--- config.mk ---
export PLATFORM = ihp-sg13g2
export DESIGN_NAME = alu_rr_scheduler
export DESIGN_NICKNAME = d
export VERILOG_FILES = /design/src/rtl/alu_ctrl_pkg.sv /design/src/rtl/alu.sv /design/src/rtl/alu_rr_scheduler_arb.sv /design/src/rtl/alu_rr_scheduler.sv
export SDC_FILE = /design/constraint.sdc
export NUM_CORES = 1
export LEC_CHECK = 0
export BUFFER_PORTS_ARGS = -buffer_cell sg13g2_buf_2
export CAP_MARGIN = 40
export CORE_UTILIZATION = 54
export CTS_BUF_LIST = sg13g2_buf_16
export DETAILED_ROUTE_END_ITERATION = 6
export GPL_ROUTABILITY_DRIVEN = 0
export PLACE_DENSITY = 0.91
export SLEW_MARGIN = 5
export SYNTH_ARGS = -nofsm -noshare
export SYNTH_HDL_FRONTEND = slang
export SYNTH_SLANG_ARGS = --single-unit
--- constraint.sdc ---
create_clock -name clk -period 1.64 [get_ports clk]
set_clock_uncertainty 0.05 [all_clocks]
set_input_delay 0 -clock clk [delete_from_list [all_inputs] [get_ports clk]]
set_output_delay 0 -clock clk [all_outputs]
set_load 0.005 [all_outputs]
--- src/rtl/alu_ctrl_pkg.sv ---
// Shared constants and types for the ALU round-robin scheduler:
// opcodes, FSM state encoding, latched request layout and counter width default.
package alu_ctrl_pkg;

  localparam int CNT_W_DEF = 8;

  localparam logic [1:0] OP_NOT  = 2'b00;
  localparam logic [1:0] OP_NAND = 2'b01;
  localparam logic [1:0] OP_ADD  = 2'b10;
  localparam logic [1:0] OP_MUL  = 2'b11;

  typedef enum logic [1:0] {
    IDLE = 2'b00,
    EXEC = 2'b01,
    RESP = 2'b10
  } state_e;

  typedef struct packed {
    logic [1:0] op;
    logic [1:0] a;
    logic [1:0] b;
  } alu_req_t;

endpackage

--- src/rtl/alu.sv ---
// Team 2-bit ALU: NOT, NAND, ADD, MUL with a 4-bit zero-extended result.
module alu (
  input  logic [1:0] A,
  input  logic [1:0] B,
  input  logic [1:0] sel,
  output logic [3:0] y
);

  always_comb begin
    y = 4'b0000;
    case (sel)
      2'b00: y = {2'b00, ~A};
      2'b01: y = {2'b00, ~(A & B)};
      2'b10: y = {2'b00, A} + {2'b00, B};
      2'b11: y = {2'b00, A} * {2'b00, B};
      default: y = 4'b0000;
    endcase
  end

endmodule

--- src/rtl/alu_rr_scheduler_arb.sv ---
// Combinational 2-way round-robin picker; on a tie the requester that was
// not served last wins. Grant is one-hot, or zero when nobody is valid.
module rr_arb2 (
  input  logic [1:0] i_valid,
  input  logic       i_last_served,
  output logic [1:0] o_grant
);

  always_comb begin
    o_grant = 2'b00;
    if (i_valid == 2'b11)
      o_grant = i_last_served ? 2'b01 : 2'b10;
    else
      o_grant = i_valid;
  end

endmodule

--- src/rtl/alu_rr_scheduler.sv ---
// Shares one ALU between two requesters: round-robin accept in IDLE, compute
// in EXEC, hold a tagged response in RESP until the consumer takes it.
module alu_rr_scheduler
  import alu_ctrl_pkg::*;
#(
  parameter int CNT_W = CNT_W_DEF
) (
  input  logic             clk,
  input  logic             rst_n,
  input  logic             req0_valid,
  output logic             req0_ready,
  input  logic [1:0]       req0_op,
  input  logic [1:0]       req0_a,
  input  logic [1:0]       req0_b,
  input  logic             req1_valid,
  output logic             req1_ready,
  input  logic [1:0]       req1_op,
  input  logic [1:0]       req1_a,
  input  logic [1:0]       req1_b,
  output logic             rsp_valid,
  input  logic             rsp_ready,
  output logic             rsp_id,
  output logic [3:0]       rsp_y,
  output logic [CNT_W-1:0] grant_cnt0,
  output logic [CNT_W-1:0] grant_cnt1
);

  localparam logic [CNT_W-1:0] CNT_MAX = {CNT_W{1'b1}};

  state_e           r_state, w_state_nxt;
  alu_req_t         r_req;
  logic             r_id;
  logic             r_last;
  logic             r_rsp_valid;
  logic             r_rsp_id;
  logic [3:0]       r_rsp_y;
  logic [CNT_W-1:0] r_cnt0, r_cnt1;

  logic [1:0]       w_grant;
  logic             w_req_hs;
  logic             w_rsp_hs;
  logic [3:0]       w_alu_y;

  rr_arb2 u_arb (
    .i_valid       ({req1_valid, req0_valid}),
    .i_last_served (r_last),
    .o_grant       (w_grant)
  );

  alu u_alu (
    .A   (r_req.a),
    .B   (r_req.b),
    .sel (r_req.op),
    .y   (w_alu_y)
  );

  assign req0_ready = (r_state == IDLE) && w_grant[0];
  assign req1_ready = (r_state == IDLE) && w_grant[1];
  assign w_req_hs   = (req0_valid && req0_ready) || (req1_valid && req1_ready);
  assign w_rsp_hs   = r_rsp_valid && rsp_ready;

  always_ff @(posedge clk or negedge rst_n) begin
    if (!rst_n) r_state <= IDLE;
    else        r_state <= w_state_nxt;
  end

  always_comb begin
    w_state_nxt = r_state;
    case (r_state)
      IDLE:    if (w_req_hs) w_state_nxt = EXEC;
      EXEC:    w_state_nxt = RESP;
      RESP:    if (w_rsp_hs) w_state_nxt = IDLE;
      default: w_state_nxt = IDLE;
    endcase
  end

  // last_served resets to 1 so requester 0 takes the first tie.
  always_ff @(posedge clk or negedge rst_n) begin
    if (!rst_n) begin
      r_req       <= '0;
      r_id        <= 1'b0;
      r_last      <= 1'b1;
      r_rsp_valid <= 1'b0;
      r_rsp_id    <= 1'b0;
      r_rsp_y     <= 4'b0000;
      r_cnt0      <= '0;
      r_cnt1      <= '0;
    end else begin
      if (r_state == IDLE && w_req_hs) begin
        r_req <= w_grant[1] ? alu_req_t'{op: req1_op, a: req1_a, b: req1_b}
                            : alu_req_t'{op: req0_op, a: req0_a, b: req0_b};
        r_id  <= w_grant[1];
      end
      if (r_state == EXEC) begin
        r_rsp_y     <= w_alu_y;
        r_rsp_id    <= r_id;
        r_rsp_valid <= 1'b1;
        r_last      <= r_id;
        if (r_id) begin
          if (r_cnt1 != CNT_MAX) r_cnt1 <= r_cnt1 + CNT_W'(1);
        end else begin
          if (r_cnt0 != CNT_MAX) r_cnt0 <= r_cnt0 + CNT_W'(1);
        end
      end
      if (r_state == RESP && w_rsp_hs)
        r_rsp_valid <= 1'b0;
    end
  end

  assign rsp_valid  = r_rsp_valid;
  assign rsp_id     = r_rsp_id;
  assign rsp_y      = r_rsp_y;
  assign grant_cnt0 = r_cnt0;
  assign grant_cnt1 = r_cnt1;

endmodule

# After elaboration in Yosys (flattened, before gate mapping)
# Cells that the tools add are included.
dict set report totals {
  ff_bits 32
}
dict set report classes {
  add_sub_neg 3
  mul 1
  eq_ne 10
  mux 9
  bitwise_logic 4
  n_reduce_logical 14
}
# cell count
set op_table {}
lappend op_table {{8-bit by 1-bit adder with 8-bit output (second input constant)} 2}
lappend op_table {{8-bit inequality test (second input constant)} 2}
lappend op_table {{4-bit case mux with 4 select lines} 1}
lappend op_table {{2-bit == test (second input constant)} 4}
lappend op_table {{2-bit two-way mux} 4}
lappend op_table {{1-bit logical AND} 7}
lappend op_table {{6-bit two-way mux} 1}
lappend op_table {{2-bit case mux with 3 select lines} 1}
lappend op_table {{3-bit AND reduction} 2}
lappend op_table {{2-bit by 1-bit == test with 1-bit output (second input constant)} 2}
lappend op_table {{2-bit zero test} 2}
lappend op_table {{2-bit by 2-bit multiplier with 4-bit output} 1}
lappend op_table {{2-bit inequality test (second input constant)} 2}
lappend op_table {{2-bit NOT} 2}
lappend op_table {{2-bit by 2-bit adder with 3-bit output} 1}
lappend op_table {{2-bit bitwise AND} 1}
lappend op_table {{1-bit two-way mux} 2}
lappend op_table {{2-bit AND reduction} 1}
lappend op_table {{2-bit nonzero test} 1}
lappend op_table {{1-bit logical OR} 1}
lappend op_table {{1-bit NOT} 1}

# Longest topological paths before layout
# Gate-level depths: netlist of the first run.
dict set report depth {
  depth_word 7
  depth_mapped 6
  ltp_nobuf 5
}

# Cells and area by module
# A second synthesis of the first run with hierarchy kept.
dict set report unflattened {
  hier_cells 174
  area_unflattened_um2 3104.3
}
# mod n_inst cells_each area_per_inst_um2 seq_area_each_um2
set modules_own_cells {}
lappend modules_own_cells {alu_rr_scheduler 1 135 2759.7 1567.6}
lappend modules_own_cells {alu 1 35 312.0 0.0}
lappend modules_own_cells {rr_arb2 1 4 32.7 0.0}

# Least setup slack after synthesis of the first run
# Ideal clock, no wire load.
dict set report synth_timing {
  path_kind {reg2reg}
  startpoint {register r_state[0]}
  endpoint {register r_cnt0[5] (netlist: grant_cnt0[5])}
  setup_ns 0.122
  t_arrival_ns 0.979
  t_required_ns 1.468
  slack_ns 0.489
  path_stages_with_launch 6
  period_less_slack_ns 1.151
  path_cell_list {dfrbpq_1 > nor2b_2 > and3_2 > nand3_1 > nor3_1 > mux2_1}
}
dict set report synth_via {
  elab_chain_cells 2
}
# element line
set synth_lines {}
lappend synth_lines {{start, declared} alu_rr_scheduler.sv:30} ;# state_e r_state, w_state_nxt;
lappend synth_lines {{start signal, assigned} alu_rr_scheduler.sv:64} ;# else r_state <= w_state_nxt;
lappend synth_lines {{2-bit by 1-bit == test with 1-bit output} alu_rr_scheduler.sv:94} ;# if (r_state == EXEC) begin
lappend synth_lines {{3-bit AND reduction (no source line)} --}
lappend synth_lines {{end signal, assigned} alu_rr_scheduler.sv:102} ;# if (r_cnt0 != CNT_MAX) r_cnt0 <= r_cnt0 + CNT_W'(1);
lappend synth_lines {{end, declared} alu_rr_scheduler.sv:37} ;# logic [CNT_W-1:0] r_cnt0, r_cnt1;
# Every way passes these cells.
# A chain may end at the register's enable or synchronous reset.

# Final worst setup path of the first run
# Ends and elaborated chain as after synthesis.

==> flow_summary.ini, run 1 <==
[run_status]
status = finished clean

[cts]
cts.sinks = 32
htreeDepth = 3
numCtsBuffers = 9
clkTransAtPathRegs_ns = 0.02
ctsResizeCount = 0
cts_hold_buf = 0
cts-root-buf = buf_16
clock_latency_ns = 0.16
cts.path.max_buffers = 2
cts_tree = done
cts_setup_buffers = 0

[critical_path]
cp-end-kind = flop
crit_type = reg -> reg
worstPathMaxFanout = 6
critPathRequiredTime_ns = 1.63
arrival_ns = 1.31
crit_path_start_kind = flop

[floorplan]
pin_count = 41
die_area_sq_um = 11900
initial_core_util = 0.562
row_count = 19
tap_cells = 0
die_y_um = 109
core-area_sq_um = 5270
die_w_um = 109

[placed_design]
dp.cells = 225
hpwlAfterDp_um = 3650
place_worst_setup_slack_ns = 0.347
io_buffer_count = 40
place_area_sq_um = 3360

[job]
maxCapViolations = 0

[global_routing]
grt_max_degree = 9
grt.overflow.total = 0
grt_pass1_vias = 1410
track_usage = 0.0619
grt_pass1_wl_um = 8360
antenna_found_initial = 0

[route]
antenna_left = 0
wl_per_cell_um = 21.9
vias_per_cell = 6.01
dr.pass1.iters = 4
drc = 0
vias = 1406
drt_iter0_markers = 66
routed_wl_um = 5130

[layout]
antenna_cells = 0
nets = 253
stdcell_area_sq_um = 3770
drive_gt1_frac = 0.222
area_growth_pct = 27.2
fill_cells = 230
stdcell_count = 234

[logic_synthesis]
yosys_warnings = 1
synth_fp_nets = 197
syn-mean-instance-area_sq_um = 16.5
netlist_area_sq_um = 2960
ys_seq_elements = 32
syn-instance-count = 180
synthDistinctLibCells = 24
yosysSeqAreaShare = 0.529

[sta]
slew-limit-headroom = 0.827
tightest_slew_ns = 0.433
drv_fanout = 0
rsz0062_at_grt = false
fin_crit_sh = 0.808
drv_slew = 0
setup_viol = 0
timing.fmax_mhz = 755
period_needed_ns = 1.33
tns_ns = 0
hold_violations = 0
fin_hold_ws_ns = 0.0157
fin_ws_ns = 0.315

[pwr]
powerDensity_nw_per_um2 = 567
leakage_nw = 125
vdd_drop_max_v = 0.00507

[worst_hold_path]
holdCritPathClass = in -> async
## cells in the final DEF, fill, tap and decap left out, types with 2 or more instances in the layout
master / Yosys / layout
mux2_1: 14 / 14
nor2_1: 15 / 15
a22oi_1: 2 / 2
buf_2: 0 / 40
nand2b_1: 7 / 7
a21oi_1: 20 / 20
a21o_1: 2 / 2
nor3_1: 4 / 4
buf_1: 6 / 11
o21ai_1: 16 / 16
nor4_1: 2 / 2
or2_1: 3 / 3
nand3_1: 10 / 10
inv_1: 11 / 11
nand2_1: 23 / 23
buf_16: 0 / 9
dfrbpq_1: 32 / 32
nor2b_1: 5 / 5
## critical path: stages (launching register included)
cell	delay [ns]
dfrbpq_1	0.21
nor2b_2	0.19
and3_2	0.20
nand3_1	0.18
nor3_1	0.18
mux2_1	0.19
## per-layer routing
layer   routed length, um  up-vias  global-route usage  share of wire
Metal1                  -      755                   -              -
Metal3               2190       26              0.0927           0.43
Metal4                117        0                   0          0.023
Metal2               2820      625               0.165           0.55
Metal5                  0        -                   0              0
## cell usage after synthesis
library cell  number  area share
and3_1             1      0.0043
inv_1             11       0.020
nand4_1            1      0.0037
a21oi_1           20       0.061
nand2b_1           7       0.021
nand3b_1           1      0.0043
a22oi_1            2      0.0073
buf_1              6       0.015
or2_1              3      0.0092
mux2_2             1      0.0067
and2_1             1      0.0031
and3_2             1      0.0043
nor4_1             2      0.0073
nand2_1           23       0.056
nor3_1             4       0.012
mux2_1            14       0.086
nor2_1            15       0.037
o21ai_1           16       0.049
nor2b_2            1      0.0043
nor2b_1            5       0.015
and4_1             1      0.0049
nand3_1           10       0.031
a21o_1             2      0.0086
dfrbpq_1          32        0.53
## where the power goes
part	switching [mW]	total, mW	internal, mW
Sequential	0	1.04	1.04
Combinational	0.0175	0.0367	0.0191
Clock	0.267	1.06	0.794
Total	0.285	2.14	1.85
## through the flow
| step | power [mW] | utilization |
|---|---|---|
| floorplan | 1.06 | - |
| global placement | 1.08 | 0.638 |
| detailed placement | 1.08 | 0.638 |
| CTS | 2.15 | 0.715 |
| global route | 2.18 | 0.715 |
| finish | 2.14 | 0.715 |
## worst paths after layout
kind                                   startpoint                         to  slack (ns)  depth (start not counted)
setup reg to reg           r_state[0]$_DFFE_PN0P_  grant_cnt0[5]$_DFFE_PN0P_        0.31                          5
min in group clk                       req1_valid     r_state[0]$_DFFE_PN0P_        0.05                          3
setup / recovery           r_state[0]$_DFFE_PN0P_  grant_cnt0[5]$_DFFE_PN0P_        0.31                          5
hold reg to reg              rsp_y[0]$_DFFE_PN0P_       rsp_y[0]$_DFFE_PN0P_        0.23                          2
hold / removal                              rst_n  grant_cnt1[7]$_DFFE_PN0P_        0.02                          1
max in group asynchronous                   rst_n       r_req[4]$_DFFE_PN0P_        1.08                          3
## state kept, by name (all words and copies together), names as in the netlist
register    cells
r_state         2
grant_cnt1      8
rsp_id          1
rsp_y           4
r_req           6
r_last          1
rsp_valid       1
grant_cnt0      8
r_id            1
## final cells by class
| class | count | area [sq um] | share of cell area |
|---|---|---|---|
| clock buffers | 9 | 408 | 0.108 |
| inverters | 11 | 59.9 | 0.0159 |
| multi-input cells | 131 | 1290 | 0.343 |
| flip-flops and latches | 32 | 1570 | 0.416 |
| repair buffers | 51 | 443 | 0.117 |
## logic make-up (layout without fill, tap and decap cells)
family,after synthesis,after routing,synth area share
and+or+nand+nor,76,76,0.218
AOI/OAI and AO/OA,40,40,0.126
DFF,32,32,0.529
buffers and inverters,17,71,0.0349
muxes,15,15,0.0924
No activity file was read; power rests on OpenSTA's default activity.
==> run 2, diff against run 1 <==
Settings changed: ABC_AREA set to 1, CORE_UTILIZATION 54 to 49, PLACE_DENSITY 0.91 to 0.88.
Clock period 1.64 ns to 1.2 ns, I/O delays scaled along.
==> run 2 against run 1 <==
Effect of this change: first-iteration DRC count increased by 95%; die area increased by 7.0%; area after synthesis increased by 0.12%; power increased by 120%; register-to-register slack got worse by 0.20 ns; combinational power increased to 29 times the previous value; core utilization decreased by 5.0 points; critical path depth increased by 1; sequential share of layout area decreased by 1.1 points; worst hold slack improved by 0.0097 ns; cell count increased by 11%.
==> flow_summary.ini, run 2 <==
[critical_path]
r2r_end = grant_cnt0[1]$_DFFE_PN0P_
critPathRequiredTime_ns = 1.19
worstSetupEndpoint = grant_cnt0[1]$_DFFE_PN0P_
crit_type = reg -> reg
critical_path.startpoint = grant_cnt0[2]$_DFFE_PN0P_
rr_worst_depth = 6
timing.reg2reg.setup_slack_ns = 0.12
worstPathMaxFanout = 7
regToRegStartpoint = grant_cnt0[2]$_DFFE_PN0P_
crit_path_start_kind = flop
arrival_ns = 1.07
cp-end-kind = flop

[worst_hold_path]
holdCritPathClass = in -> reg

[cts]
cts_tree = done
cts-root-buf = buf_16
clock_latency_ns = 0.16
clkTransAtPathRegs_ns = 0.02
numCtsBuffers = 9
htreeDepth = 3
cts.path.max_buffers = 2
cts.sinks = 32
cts_hold_buf = 0

[layout]
stdcell_area_sq_um = 3890
drive_gt1_frac = 0.251
mostFrequentLayoutCells = buf_2, dfrbpq_1, nand2_1
nets = 278
area_growth_pct = 30.9
antenna_cells = 0
layout_commonest_cell = buf_2
stdcell_count = 259

[floorplan]
initial_core_util = 0.508
row_count = 20
tap_cells = 0
die_y_um = 113
die_w_um = 113
pin_count = 41
core-area_sq_um = 5840
die_area_sq_um = 12700

[global_routing]
antenna_found_initial = 0
track_usage = 0.0692
grt_pass1_vias = 1519
grt.overflow.total = 0
grt_max_degree = 9
grt_pass1_wl_um = 9340

[pwr]
vdd_drop_max_v = 0.00592
powerDensity_nw_per_um2 = 1200
power_mw = 4.67
leakage_nw = 149

[sta]
tightest_slew_ns = 0.235
drv_fanout = 0
period_needed_ns = 1.08
timing.fmax_mhz = 923
drv_slew = 0
fin_crit_sh = 0.903
fin_hold_ws_ns = 0.0254
setup_viol = 0
rsz0062_at_grt = false
slew-limit-headroom = 0.906
hold_violations = 0

[logic_synthesis]
synth_top_area_frac = 0.528
synth_top_area_cell = dfrbpq_1
synthTopCellsByArea = dfrbpq_1, nand2_1, nand3_1
yosys_warnings = 1
synth_fp_nets = 211
synthDistinctLibCells = 22
ys_seq_elements = 32
netlist_area_sq_um = 2970
yosysMostFrequentCell = dfrbpq_1
syn-instance-count = 194
syn-mean-instance-area_sq_um = 15.3
yosysSeqAreaShare = 0.528
synth_flop_cell = dfrbpq_1
synthTopCellsByCount = dfrbpq_1, nand2_1, inv_1

[route]
dr.pass1.iters = 4
routed_wl_um = 5770
drt_iter0_markers = 129
drc = 0
vias = 1519
wl_per_cell_um = 22.3
vias_per_cell = 5.86
antenna_left = 0

[job]
maxCapViolations = 0

[placed_design]
dp.cells = 246
hpwlAfterDp_um = 4150
place_area_sq_um = 3430
io_buffer_count = 40

[run_status]
status = finished clean
## run 2: cell types whose count changed in the layout (fill, tap and decap cells not counted), moves of 6 or more
cell / previous run / this run
inv_1: 11 / 23
buf_1: 11 / 17
mux2_1: 14 / 0
nand3_1: 10 / 21
xnor2_1: 0 / 6
## run 2: logic make-up (layout without fill, tap and decap cells)
group	count (synthesis)	in the layout	share of synthesized area
compound gates	37	37	0.116
xor+xnor	10	10	0.0489
buf+inv	27	92	0.0526
flops	32	32	0.528
simple gates	88	88	0.254
## run 2: metal layers
layer	GRT usage	wire (um)	up-vias
Metal5	0	0	-
Metal2	0.185	3150	683
Metal3	0.101	2440	43
Metal4	0.00153	177	0
Metal1	-	-	793
## run 2: worst min-delay path by stage
stage,depth (start not counted),endpoint,startpoint
floorplan,2,req0_ready,req0_valid
global placement,3,r_req[1]$_DFFE_PN0P_,req0_b[1]
detailed placement,3,r_req[4]$_DFFE_PN0P_,req0_op[0]
CTS,3,r_req[4]$_DFFE_PN0P_,req0_op[0]
global route,3,r_req[4]$_DFFE_PN0P_,req0_op[0]
finish,3,r_req[4]$_DFFE_PN0P_,req0_op[0]
## run 2: final cells by class
cell class	count	area (sq um)
Clock buffer	9	408
Fill cell	292	1960
Sequential cell	32	1570
Inverter	24	132
Timing Repair Buffer	59	519
Multi-Input combinational cell	135	1260
## run 2: per-stage QoR
| stage | util | setup TNS [ns] | setup slack, ns |
|---|---|---|---|
| after floorplan | - | 0 | 0.115 |
| after global placement | 0.587 | 0 | 0.111 |
| after detailed placement | 0.587 | -0.00834 | -0.00398 |
| after CTS | 0.658 | 0 | 0.0505 |
| after global routing | 0.665 | 0 | 0.00311 |
| final | 0.665 | 0 | 0.117 |
## run 2: worst max-delay path: stages, from the launching register on
cell and delay, ns:
dfrbpq_1 0.20, nand3_1 0.14, nor3_2 0.17, nand3_1 0.15, nand2_2 0.10, nand3_1 0.10
nand2_1 0.05
## run 2: power breakdown
group	switching [mW]	internal, mW	total, mW
registers	0.184	1.94	2.13
clock network	0.377	1.09	1.46
logic	0.593	0.482	1.08
total	1.16	3.51	4.67
## run 2: timing repair
item	in CTS	in global routing
hold endpoints to repair	0	0
gates resized for setup	0	7
setup buffers	1	3
cloned	0	0
setup endpoints to repair	4	15
pin swaps	1	4
==> run 3, diff against run 2 <==
Settings changed: ABC_AREA 1 to not set.
==> run 3 against run 2 <==
Effect of this change: first-iteration DRC count decreased by 38%; wire length increased by 1.0%; critical endpoint is now grant_cnt0[4]$_DFFE_PN0P_; count of clock-buffer cells in the layout unchanged.
==> flow_summary.ini, run 3 (synthesized netlist as in run 1, its figures left out) <==
[route]
routed_wl_um = 5830
antenna_left = 0
metal4RoutedLength_um = 227
wl_metal2_um = 3190
wl_per_cell_um = 24.0
dr.pass1.iters = 4
vias = 1498
metal3_length_um = 2390
drt_iter0_markers = 80
drc = 0
vias_per_cell = 6.16

[floorplan]
initial_core_util = 0.507
pin_count = 41
die_area_sq_um = 12700
die_y_um = 113
row_count = 20
core-area_sq_um = 5840
die_w_um = 113
tap_cells = 0

[job]
maxCapViolations = 0

[layout]
area_growth_pct = 30.5
drive_gt1_frac = 0.235
layout_commonest_cell = buf_2
mostFrequentLayoutCells = buf_2, dfrbpq_1, nand2_1
nets = 262
stdcell_count = 243
fill_cells = 272
antenna_cells = 0

[global_routing]
grt_pass1_vias = 1414
antenna_found_initial = 0
grt_pass1_wl_um = 8980
grt.overflow.total = 0
grt_max_degree = 9
track_usage = 0.0660

[placed_design]
io_buffer_count = 40
dp.cells = 230
place_worst_setup_slack_ns = 0.0225
hpwlAfterDp_um = 4180

[critical_path]
worstPathMaxFanout = 5
r2r_end = grant_cnt0[4]$_DFFE_PN0P_
crit_path_start_kind = flop
critPathBufInv = 1
worstPathCellList = nor2b_2 > and3_2 > nand3_1 > buf_2 > or2_1 > mux2_1
cp-end-kind = flop
crit_slowest_cell = dfrbpq_2
regToRegStartpoint = r_state[0]$_DFFE_PN0P_
crit_family = simple AND/OR/NAND/NOR gates
critPathRequiredTime_ns = 1.19
timing.reg2reg.setup_slack_ns = 0.07
max_stage_delay_ns = 0.20
arrival_ns = 1.12
rr_worst_depth = 6
crit_type = reg -> reg

[cts]
numCtsBuffers = 9
cts.path.max_buffers = 2
cts.sinks = 32
cts_hold_buf = 0
cts-root-buf = buf_16
clkTransAtPathRegs_ns = 0.02
clock_latency_ns = 0.16
htreeDepth = 3
cts_tree = done

[sta]
timing.fmax_mhz = 885
hold_violations = 0
setup_viol = 0
rsz0062_at_grt = false
fin_hold_ws_ns = 0.0361
tns_ns = 0
slew-limit-headroom = 0.909
tightest_slew_ns = 0.229
drv_fanout = 0
period_needed_ns = 1.13
drv_slew = 0
fin_ws_ns = 0.0703
fin_crit_sh = 0.941

[pwr]
powerDensity_nw_per_um2 = 755
leakage_nw = 155
vdd_drop_max_v = 0.00402

[worst_hold_path]
holdCritPathClass = in -> async

[run_status]
status = finished clean
-- run 3: worst max path at each step --
stage / startpoint / endpoint / depth (start not counted)
floorplan: r_state[0]$_DFFE_PN0P_ / grant_cnt0[5]$_DFFE_PN0P_ / 5
CTS: r_state[0]$_DFFE_PN0P_ / grant_cnt0[5]$_DFFE_PN0P_ / 5
finish: r_state[0]$_DFFE_PN0P_ / grant_cnt0[4]$_DFFE_PN0P_ / 6
global route: r_state[0]$_DFFE_PN0P_ / grant_cnt0[6]$_DFFE_PN0P_ / 6
detailed placement: r_state[0]$_DFFE_PN0P_ / grant_cnt0[5]$_DFFE_PN0P_ / 5
global placement: r_state[0]$_DFFE_PN0P_ / grant_cnt0[6]$_DFFE_PN0P_ / 5
-- run 3: report_power, final --
group / internal, mW / total [mW] / switching (mW)
registers: 1.42 / 1.42 / 0
logic: 0.0269 / 0.0533 / 0.0264
clock network: 1.09 / 1.45 / 0.361
total: 2.53 / 2.92 / 0.387
-- run 3: metal layers --
metal   GRT usage  part of all wire  vias up
Metal5          0            0.0033        -
Metal4    0.00115             0.039       10
Metal2      0.176              0.55      669
Metal1          -                 -      767
Metal3     0.0967              0.41       52
-- run 3: stage by stage --
step / utilization / power [mW] / instance area, sq um
floorplan: - / 1.45 / 2960
global placement: 0.585 / 1.48 / 3420
detailed placement: 0.585 / 1.48 / 3420
CTS: 0.655 / 2.93 / 3820
global route: 0.662 / 2.99 / 3870
finish: 0.662 / 2.92 / 3870
-- run 3: cell type report --
class,instances,area (sq um),share of cell area
Clock buffer,9,408,0.106
Inverter,11,59.9,0.0155
Multi-Input combinational cell,131,1300,0.337
Sequential cell,32,1570,0.406
Timing Repair Buffer,60,526,0.136
-- run 3: repair_timing --
action,CTS,global route
setup endpoints to repair,0,3
gates resized for setup,0,3
setup buffers,0,4
-- run 3: worst register-to-register path, stage by stage (launching register included) --
cell and delay, ns:
dfrbpq_2 0.20, nor2b_2 0.12, and3_2 0.16, nand3_1 0.10, buf_2 0.12, or2_1 0.13
mux2_1 0.13
